`src/rtl/cp0_pkg.sv`:
```
// Shared CP0 definitions: register numbers, field positions and sequencer state encoding.
package cp0_pkg;

    localparam logic [4:0] CP0_STATUS = 5'd12;
    localparam logic [4:0] CP0_CAUSE  = 5'd13;
    localparam logic [4:0] CP0_EPC    = 5'd14;

    localparam int unsigned STATUS_IE = 0;
    localparam int unsigned CAUSE_IP  = 10;
    localparam int unsigned EXC_LO    = 2;
    localparam int unsigned EXC_HI    = 6;

    localparam logic [4:0] EXC_INT = 5'd0;

    typedef enum logic {
        StRun,
        StHandler
    } state_t;

endpackage

```
`src/rtl/sync_ff.sv`:
```
// Multi-flop synchroniser for an asynchronous level input; synchronous active-low reset.
module sync_ff #(
    parameter int unsigned DEPTH = 2
) (
    input  logic clk,
    input  logic clrn,
    input  logic d,
    output logic q
);

    logic [DEPTH-1:0] ff_q;

    always_ff @(posedge clk) begin
        if (!clrn) begin
            ff_q <= '0;
        end else begin
            ff_q <= {ff_q[DEPTH-2:0], d};
        end
    end

    assign q = ff_q[DEPTH-1];

endmodule

```
`src/rtl/intr_pipe_ctrl.sv`:
```
// Interrupt sequencer: holds CP0 status/cause/EPC, decides when an interrupt is taken in ID,
// and redirects the PC to the handler vector or back to EPC on eret.
module intr_pipe_ctrl
    import cp0_pkg::*;
#(
    parameter logic [31:0] VECTOR      = 32'h0000_0008,
    parameter int unsigned SYNC_STAGES = 2
) (
    input  logic        clk,
    input  logic        clrn,
    input  logic        intr,
    input  logic        stall,
    input  logic        id_valid,
    input  logic        id_in_slot,
    input  logic        id_eret,
    input  logic [31:0] id_pc,
    input  logic        cp0_we,
    input  logic [4:0]  cp0_addr,
    input  logic [31:0] cp0_wdata,
    output logic [31:0] cp0_rdata,
    output logic        flush_id,
    output logic        flush_if,
    output logic        pc_redirect,
    output logic [31:0] pc_target,
    output logic        int_ack,
    output logic        in_handler
);

    state_t      state_q, state_d;
    logic        ie_q, ie_d;
    logic [31:0] epc_q, epc_d;
    logic [4:0]  exc_q, exc_d;
    logic        intr_s;
    logic        take;
    logic        ret;
    logic [31:0] cause;

    logic unused_wdata;
    assign unused_wdata = ^{cp0_wdata[31:7], cp0_wdata[1]};

    sync_ff #(
        .DEPTH (SYNC_STAGES)
    ) u_intr_sync (
        .clk  (clk),
        .clrn (clrn),
        .d    (intr),
        .q    (intr_s)
    );

    // Delay-slot and stalled instructions cannot be killed cleanly; the level request waits.
    assign take = (state_q == StRun) & ie_q & intr_s & id_valid & ~id_in_slot & ~stall;
    assign ret  = (state_q == StHandler) & id_eret & ~stall;

    assign cause = {21'b0, intr_s, 3'b0, exc_q, 2'b0};

    always_comb begin
        flush_id    = take | ret;
        flush_if    = take | ret;
        pc_redirect = take | ret;
        int_ack     = take;
        in_handler  = (state_q == StHandler);
        pc_target   = '0;
        if (take) begin
            pc_target = VECTOR;
        end else if (ret) begin
            pc_target = epc_q;
        end
    end

    always_comb begin
        cp0_rdata = '0;
        case (cp0_addr)
            CP0_STATUS: cp0_rdata[STATUS_IE] = ie_q;
            CP0_CAUSE:  cp0_rdata = cause;
            CP0_EPC:    cp0_rdata = epc_q;
            default:    cp0_rdata = '0;
        endcase
    end

    // mtc0 first, then take/return override so sequencer events win on a shared edge.
    always_comb begin
        state_d = state_q;
        ie_d    = ie_q;
        epc_d   = epc_q;
        exc_d   = exc_q;
        if (cp0_we) begin
            case (cp0_addr)
                CP0_STATUS: ie_d  = cp0_wdata[STATUS_IE];
                CP0_CAUSE:  exc_d = cp0_wdata[EXC_HI:EXC_LO];
                CP0_EPC:    epc_d = cp0_wdata;
                default:    ;
            endcase
        end
        if (take) begin
            epc_d   = id_pc;
            ie_d    = 1'b0;
            exc_d   = EXC_INT;
            state_d = StHandler;
        end
        if (ret) begin
            ie_d    = 1'b1;
            state_d = StRun;
        end
    end

    always_ff @(posedge clk) begin
        if (!clrn) begin
            state_q <= StRun;
            ie_q    <= 1'b0;
            epc_q   <= '0;
            exc_q   <= '0;
        end else begin
            state_q <= state_d;
            ie_q    <= ie_d;
            epc_q   <= epc_d;
            exc_q   <= exc_d;
        end
    end

endmodule

```
`config.mk`:
```
export PLATFORM = asap7
export DESIGN_NAME = intr_pipe_ctrl
export DESIGN_NICKNAME = d
export VERILOG_FILES = /design/src/rtl/cp0_pkg.sv /design/src/rtl/sync_ff.sv /design/src/rtl/intr_pipe_ctrl.sv
export SDC_FILE = /design/constraint.sdc
export NUM_CORES = 1
export LEC_CHECK = 0
export BUFFER_PORTS_ARGS = -buffer_cell BUFx4_ASAP7_75t_R
export CORE_ASPECT_RATIO = 0.75
export CORE_MARGIN = 1.2
export CORE_UTILIZATION = 45
export CORNER = TC
export CTS_CLUSTER_DIAMETER = 40
export DETAILED_ROUTE_END_ITERATION = 10
export GPL_TIMING_DRIVEN = 0
export PLACE_DENSITY = 0.76
export SYNTH_ARGS = -nofsm -noshare
export SYNTH_HDL_FRONTEND = slang
export SYNTH_SLANG_ARGS = --single-unit
```
`constraint.sdc`:
```
# times in ps, capacitances in fF
create_clock -name clk -period 350 [get_ports clk]
set_input_delay 87.5 -clock clk [delete_from_list [all_inputs] [get_ports clk]]
set_output_delay 87.5 -clock clk [all_outputs]
set_load 10 [all_outputs]
```
Word-level counts from Yosys, hierarchy flattened
Index checks and enable logic that the tools add are counted.

RAM bits: 0. Latch bits: 0. Bits in read-only memories: 0. Word-level logic and storage cells: 40. Bits in registers: 41. Memories kept: 0.

Eq/ne operators: 3. Shift operators: 0. Multiplexer cells: 11. Bitwise gates (word level): 12. Multipliers: 0. Reduce and logical (&&, ||, !) cells: 9. Add/sub/neg operators: 0. Magnitude comparators: 0. Div/mod/pow operators: 0.

Operators by type and width (count): two-way mux 32 bit (5); case mux 31 bit (2 select lines) (1); == test 5 x 4 -> 1 bit (second input constant) (3); AND 1 bit (7); AND reduction 2 bit (3); nonzero test 3 bit (2); two-way mux 1 bit (4); NOT 1 bit (4); nonzero test 2 bit (2); OR reduction 2 bit (2); case mux 1 bit (2 select lines) (1); bitwise OR 1 bit (1).

Logic depth before layout (Yosys ltp)
Gate-level depths: netlist (run 1).

Depth in word-level cells: 8. Depth in mapped cells: 7. Gate-level depth less buffers: 5.

By module
From an unflattened synthesis (run 1), not the netlist that was laid out.

Cells, all modules: 283. Area total of the unflattened synthesis: 39.351 µm².

By module, submodules not included: intr_pipe_ctrl (seq. area each 11.372 µm², area an instance 38.375 µm², cells each 277, instances 1); sync_ff (seq. area each 0.583 µm², area an instance 0.977 µm², cells each 6, instances 1).

Worst setup path after synthesis (run 1)
Ideal clock, no wire load.

Path kind: input to output. From: input port stall. To: output port flush_if. Arrival time: 327.6 ps. Path slack: -65.1 ps. Stages: 6. Cells stage by stage: OR2x2 -> OR5x1 -> BUFx3 -> BUFx2 -> NAND2x1 -> BUFx2.

Cells in the longest elaborated chain, start to end: 3.

RTL lines: from (decl) (line intr_pipe_ctrl.sv:12) `input logic stall,`; NOT 1 bit (*) (line intr_pipe_ctrl.sv:51, intr_pipe_ctrl.sv:52); AND 1 bit (on tied branches) (line intr_pipe_ctrl.sv:51, intr_pipe_ctrl.sv:52); bitwise OR 1 bit (*); to (decl) (line intr_pipe_ctrl.sv:22) `output logic flush_if,`.

Mark *: on every way between the ends. The rest lies on a longest branch, timed or not.

Worst setup path in the final report (run 1)
From: register u_intr_sync.ff_q[1]. To: output port pc_redirect.

Cells in the longest elaborated chain, start to end: 5.

RTL lines: from (decl) (line sync_ff.sv:11) `logic [DEPTH-1:0] ff_q;`; from (signal assigned) (line sync_ff.sv:17) `ff_q <= {ff_q[DEPTH-2:0], d};`; AND 1 bit (4 in a row) (line intr_pipe_ctrl.sv:51) `assign take = (state_q == StRun) & ie_q & intr_s & id_valid & ~id_in_slot & ~stall;`; bitwise OR 1 bit (line intr_pipe_ctrl.sv:59) `pc_redirect = take | ret;`; to (decl) (line intr_pipe_ctrl.sv:23) `output logic pc_redirect,`.

No other way between the ends.

==> results of run 1 <==
[power groups by stage]
stage	sequential [mW]	combinational, mW	clock, mW
after floorplan	0.147	0.0190	0
after global placement	0.147	0.0456	0
after detailed placement	0.147	0.0459	0
after CTS	0.140	0.0472	0.0672
after global routing	0.140	0.0494	0.0706
final	0.140	0.0474	0.0663
[cell type report]
type / count / area, µm²
Multi-Input combinational cell: 190 / 20.72
Fill cell: 474 / 20.72
Timing Repair Buffer: 159 / 17.60
Sequential cell: 41 / 11.96
Buffer: 34 / 4.024
Inverter: 42 / 1.968
Tap cell: 56 / 1.633
Clock buffer: 8 / 0.5832
[kinds of logic (layout without fill, tap and decap cells)]
kind of cell | after synthesis | after routing | share of synthesized area (%)
compound gates | 80 | 80 | 27.88
buf+inv | 79 | 243 | 14.04
simple gates | 110 | 110 | 26.12
flops | 41 | 41 | 31.97
[per-layer routing]
metal | wire length, µm | up-vias | track usage [%] | share of wire, %
M6 | 0 | 0 | 0 | 0
M7 | 0 | - | 0 | 0
M1 | - | 1440 | - | -
M3 | 475 | 306 | 17.45 | 41
M2 | 433 | 1916 | 22.89 | 38
M4 | 165 | 82 | 5.048 | 14
M5 | 70 | 0 | 4.132 | 6.1
[flip-flops by register name, indices dropped and copies added (netlist names)]
signal / cells
ie_q: 1
u_intr_sync.ff_q: 2
in_handler: 1
epc_q: 32
exc_q: 5
[repair_timing]
item                       4_1_cts  5_1_grt
resized for setup               62       42
cloned                           0        1
setup buffers                    6        9
hold endpoints to repair         0        0
pin swaps                        1        1
setup endpoints to repair       65       64
[stage by stage]
step / total power, mW / worst slack [ps] / setup TNS, ps / cells
2_1_floorplan: 0.1656 / -5.084 / -10.17 / 310
3_3_place_gp: 0.1923 / -52.90 / -1669 / 510
3_5_place_dp: 0.1926 / -52.78 / -1672 / 510
4_1_cts: 0.2547 / -22.07 / -424.4 / 523
5_1_grt: 0.2604 / -29.90 / -170.4 / 530
6_report: 0.2540 / -19.58 / -66.44 / 530
[worst paths after layout]
check	start	to	slack [ps]	depth (start not counted)
setup / recovery	u_intr_sync.ff_q[1]	pc_redirect	-20	7
hold / removal	intr	u_intr_sync.ff_q[0]	55	2
setup reg to reg	u_intr_sync.ff_q[1]	epc_q[14]	60	9
hold reg to reg	u_intr_sync.ff_q[0]	u_intr_sync.ff_q[1]	60	2
[cells in the final DEF (no fill, tap or decap), drive strengths merged, types with 3 or more instances in the layout]
cell type | netlist | final
AND2 | 3 | 3
NAND2 | 9 | 9
OR5 | 3 | 3
INV | 42 | 42
OA211 | 39 | 39
NOR2 | 33 | 33
AND3 | 58 | 58
DFFHQN | 41 | 41
BUF | 37 | 201
AO221 | 32 | 32
OAI22 | 6 | 6
[cell usage after synthesis]
| cell | n | area, µm² |
|---|---|---|
| BUFx3 | 1 | 0.08748 |
| OA211x2 | 39 | 4.549 |
| BUFx6f | 6 | 0.8748 |
| AND5x1 | 1 | 0.1166 |
| OR3x1 | 1 | 0.08748 |
| INVx1 | 39 | 1.706 |
| INVx2 | 2 | 0.1166 |
| BUFx2 | 29 | 2.114 |
| NAND2x1 | 9 | 0.7873 |
| NOR2x1 | 33 | 2.887 |
| OAI21x1 | 1 | 0.1166 |
| OR4x1 | 1 | 0.1021 |
| INVx4 | 1 | 0.08748 |
| BUFx12f | 1 | 0.2624 |
| AND3x1 | 58 | 5.074 |
| OR5x1 | 2 | 0.2333 |
| AO221x1 | 32 | 4.666 |
| DFFHQNx1 | 41 | 11.96 |
| OR5x2 | 1 | 0.1312 |
| AND2x2 | 3 | 0.2624 |
| OR2x2 | 1 | 0.08748 |
| AO32x1 | 1 | 0.1166 |
| OAI22x1 | 6 | 0.8748 |
| OA21x2 | 1 | 0.1021 |
[critical path, cell delays in order, from the launching register on]
cell	delay (ps)
DFFHQNx1	59
OR2x2	26
OR5x1	47
BUFx6f	23
BUFx12f	18
NAND2x2	14
BUFx6f	20
BUFx12f	18
==> metrics.md, run 1 <==
| Metric | Value |
|---|---|
| Initial Util | `47.22%` |
| Hold_buf cts | `0` |
| CTS clk-pin slew, worst paths | `35 ps` |
| FMAX | `around 2700 MHz` |
| Vias in the first global route | `3444` |
| IO Port Bufs | `between 100 and 150` |
| Clock Power Share | `roughly a quarter` |
| Failing checks | `setup timing` |
| Yosys cell types | `24` |
| Power Dens Cells | `about 4300 nW/µm²` |
| Routed WL | `around 1100 µm` |
| Syn_nets | `387` |
| Setup ws final | `-19.58 ps` |
| Largest net degree at the start of global routing | `19` |
| Slew HR | `84.48%` |
| Syn Inst Count | `310` |
| Result of the run | `complete, but fails checks` |
| Cell area after synthesis | `37.40 µm²` |
| Critical path peak fanout | `4` |
| TritonCTS clock tree | `built` |
| Die area | `133.1 µm²` |
| Sw Ratio | `24.55%` |
| RSZ-0062 raised after global routing | `true` |
| Vias per Instance | `7.064` |
| Finish-stage setup viols | `10` |
| Post-route cell area | `58.48 µm²` |
| Core ar. | `79.20 µm²` |
| RePlAce Congestion | `roughly 0.58` |
| Total iterations of the first detailed-routing run | `4` |
| Total grt overflow | `0` |
| HP Class | `primary input to flop` |
| Synthesized flop and latch total | `41` |
| Die X | `12.93 µm` |
| CTS Buf Count | `5` |
| Slew Limit Fails | `0` |
| # diodes | `0` |
| First-pass GRT wire length | `1713 µm` |
| Drt initial violations | `129` |
| HPWL Detailed | `roughly 900 µm` |
| WS Path Type | `flop to output pin` |
| Clk buf depth | `2` |
| Clk Latency, worst-skew pair | `53 ps` |
| Routed WL per cell | `2.160 µm` |
| Critical Path RT | `between 200 and 300 ps` |
| Pint | `0.1916 mW` |
| Combinational Power Share | `18.7%` |
| Vias | `3744` |
| Part of the power in registers | `55.2%` |
| Mean Syn Cell Area | `0.1206 µm²` |
| Crit path DAT | `282 ps` |
| Post-Route Utilization | `73.84%` |
| DRC violations left | `0` |
| VDD IR max | `1.849 mV` |
| Fin crit share | `105.6%` |
| Root Driver | `BUFx2` |
| GRT Util Overall | `10.05%` |
| Crit. End Element | `output pin` |
| Maxcap violations | `0` |
| Area growth syn-to-layout | `56.37%` |
| Switching power | `0.06238 mW` |
| Vert. Die Dim | `approximately 10 µm` |
| Critical Path Source Type | `flop` |
| LEAKAGE | `73.22 nW` |
| H-tree depth | `2` |
| Num Clock Sinks | `41` |
| Io pins | `between 100 and 150` |
| Fin nets | `550` |
| DP Area | `54.53 µm²` |
| Share of layout cells above drive strength 1 | `57.38%` |
| Synth Warn # | `1` |
| Hold violation total from the final report | `0` |
| Worst Max-Slew Pin Slew | `49.66 ps` |
| Post-synthesis sequential area ratio | `31.97%` |
| Final Skew | `4.047 ps` |
| Detail Route Antenna Nets | `0` |
| Hold WS | `55.29 ps` |
| Core Rows | `28` |
| Crit path time final | `369.6 ps` |
Note: power is estimated with default switching activity, not from simulation.
==> run 2: changes to the inputs <==
Settings changed: CORE_UTILIZATION 45 to 48, PLACE_DENSITY 0.76 to 0.8.
==> run 2 against run 1 <==
Compared with the run above: the flow still finishes with violations (setup timing); global-route usage grew 0.67 points; non-clock buffer count shrank 5; worst hold slack lost 2.8 ps; clock power grew 16%; design area shrank 0.15%; setup slack lost 1.7 ps; clock skew shrank 0.83 ps; critical path type unchanged; critical endpoint unchanged; highest routed layer unchanged.
==> metrics.md, run 2 (same netlist as run 1, synthesis figures left out) <==
| Metric | Value |
|---|---|
| Routed WL per cell | `2.178 µm` |
| Crit. End Element | `output pin` |
| Worst Max-Slew Pin Slew | `47.15 ps` |
| Switching power | `0.06729 mW` |
| Core ar. | `approximately 74 µm²` |
| Clock Power Share | `29.2%` |
| Crit path time final | `371.2 ps` |
| Routed WL | `~1100 µm` |
| Fin crit share | `106.1%` |
| LEAKAGE | `73.53 nW` |
| RSZ-0062 raised after global routing | `true` |
| HPWL Detailed | `891.8 µm` |
| Final Power | `0.2647 mW` |
| Area growth syn-to-layout | `56.14%` |
| Core Rows | `27` |
| Num Clock Sinks | `41` |
| Sw Ratio | `25.42%` |
| VDD IR max | `1.772 mV` |
| Top Family by Delay on Critical Path | `simple AND/OR/NAND/NOR gates` |
| First-pass GRT wire length | `1737 µm` |
| Biggest register | `epc_q` |
| Root Driver | `BUFx2` |
| Vert. Die Dim | `10.04 µm` |
| Slew HR | `85.27%` |
| Crit path max-delay cell type | `DFFHQNx1` |
| Final TNS setup | `-73.93 ps` |
| IO Port Bufs | `144` |
| Largest net degree at the start of global routing | `19` |
| Total grt overflow | `0` |
| Commonest non-fill, non-tap cell in the layout | `BUFx4` |
| Vias in the first global route | `3448` |
| Drt initial violations | `114` |
| Vias | `3716` |
| Detail Route Antenna Nets | `0` |
| Clk buf depth | `2` |
| Result of the run | `complete, but fails checks` |
| RePlAce Congestion | `0.5528` |
| FMAX | `around 2700 MHz` |
| Combinational Power Share | `17.9%` |
| Critical Path RT | `263 ps` |
| WS Path Type | `flop to output pin` |
| Critical path peak fanout | `4` |
| Register-to-Register Path Depth | `11` |
| Global route hottest layer | `M2` |
| CTS clk-pin slew, worst paths | `37 ps` |
| HP Class | `primary input to flop` |
| Hold WS | `~52 ps` |
| Hold Startpoint | `intr` |
| Total iterations of the first detailed-routing run | `4` |
| # diodes | `0` |
| Slowest Stage Delay on Critical Path | `62 ps` |
| Finish-stage setup viols | `5` |
| CTS Buf Count | `5` |
| Die area | `between 100 and 150 µm²` |
| Pint | `approximately 0.2 mW` |
| Initial Util | `50.80%` |
| Slew Limit Fails | `0` |
| Worst R2R End | `epc_q[19]` |
| Maxcap violations | `0` |
| Final Skew | `roughly 3.2 ps` |
| Vias per Instance | `7.105` |
| Worst Hold End | `u_intr_sync.ff_q[0]` |
| Power Dens Cells | `~4500 nW/µm²` |
| Crit path DAT | `around 280 ps` |
| Clk Latency, worst-skew pair | `54 ps` |
| Fin nets | `545` |
| Critical Path Source Type | `flop` |
| Share of layout cells above drive strength 1 | `56.93%` |
| TritonCTS clock tree | `built` |
| Failing checks | `setup timing` |
| Max FFs per register | `32` |
| Bufs and invs on worst path | `4` |
| DRC violations left | `0` |
| M2 GRT Util | `25.22%` |
| GRT M3 Usage | `18.16%` |
| Reg2reg start | `u_intr_sync.ff_q[1]` |
| Part of the power in registers | `about 53%` |
| Hold_buf cts | `0` |
| Worst reg2reg setup slack | `13 ps` |
| Most frequent cells in the layout | `BUFx4 (86), DFFHQNx1 (41), BUFx4f (40), INVx1 (39), OA211x2 (39)` |
| GRT Util Overall | `10.73%` |
| Worst path cell trace | `OR2x2, OR5x1, BUFx6f, BUFx12f, NAND2x2, BUFx6f, BUFx12f` |
| Die X | `around 13 µm` |
| Io pins | `146` |
| Hold violation total from the final report | `0` |
| Setup ws final | `-21.25 ps` |
| M4 usage | `between 5 and 6%` |
| Hold Crit Depth | `2` |
| Largest regs | `epc_q: 32 flops, exc_q: 5 flops, u_intr_sync.ff_q: 2 flops` |
| H-tree depth | `2` |
==> run 2: area by class of cell <==
cell class | count | area [µm²]
Multi-Input combinational cell | 190 | 20.72
Timing Repair Buffer | 154 | 17.44
Fill cell | 373 | 15.22
Sequential cell | 41 | 11.96
Buffer | 34 | 4.053
Inverter | 42 | 1.939
Tap cell | 54 | 1.575
Clock buffer | 6 | 0.5686
Clock inverter | 2 | 0.1458
==> run 2: timing repair <==
item	4_1_cts	5_1_grt
resized for setup	74	41
gates cloned	1	0
pin swaps	2	0
endpoints found under the setup margin	65	63
setup buffers	10	1
==> run 2: routing by layer <==
metal | part of all wire [%] | routed length (µm)
M3 | 40 | 460
M5 | 6.1 | 69
M2 | 38 | 437
M7 | 0 | 0
M6 | 0 | 0
M4 | 15 | 172
==> run 2: worst max path at each step <==
stage | cells after the start | slack [ps] | from | endpoint
6_report | 7 | -21 | u_intr_sync.ff_q[1] | pc_redirect
5_1_grt | 7 | -31 | u_intr_sync.ff_q[1] | pc_redirect
4_1_cts | 7 | -23 | u_intr_sync.ff_q[1] | pc_redirect
3_5_place_dp | 7 | -51 | cp0_addr[0] | cp0_rdata[25]
3_3_place_gp | 7 | -53 | cp0_addr[0] | cp0_rdata[29]
2_1_floorplan | 6 | -5 | stall | flush_if
==> run 2: worst register-to-register path, delay by kind of cell, from the launching register on <==
kind            cells  stage delay, ps
compound gates      2              49
flops               1              62
buf+inv             7             143
simple gates        2              75
==> run 2: metrics by stage <==
stage               setup WS (ps)  utilization, %  instances  area (µm²)
floorplan                  -5.084               -        310       38.20
global placement           -52.79           73.99        508       54.47
detailed placement         -51.38           73.99        508       54.47
CTS                        -22.57           78.31        524       57.65
global route               -30.92           79.32        523       58.39
finish                     -21.25           79.32        523       58.39
==> run 2: power by group through the flow <==
stage                     Sequential, mW  Combinational [mW]  Clock (mW)
after floorplan                    0.147              0.0190           0
after global placement             0.147              0.0455           0
after detailed placement           0.147              0.0458           0
after CTS                          0.140              0.0473      0.0775
after global routing               0.140              0.0492      0.0805
final                              0.140              0.0473      0.0772
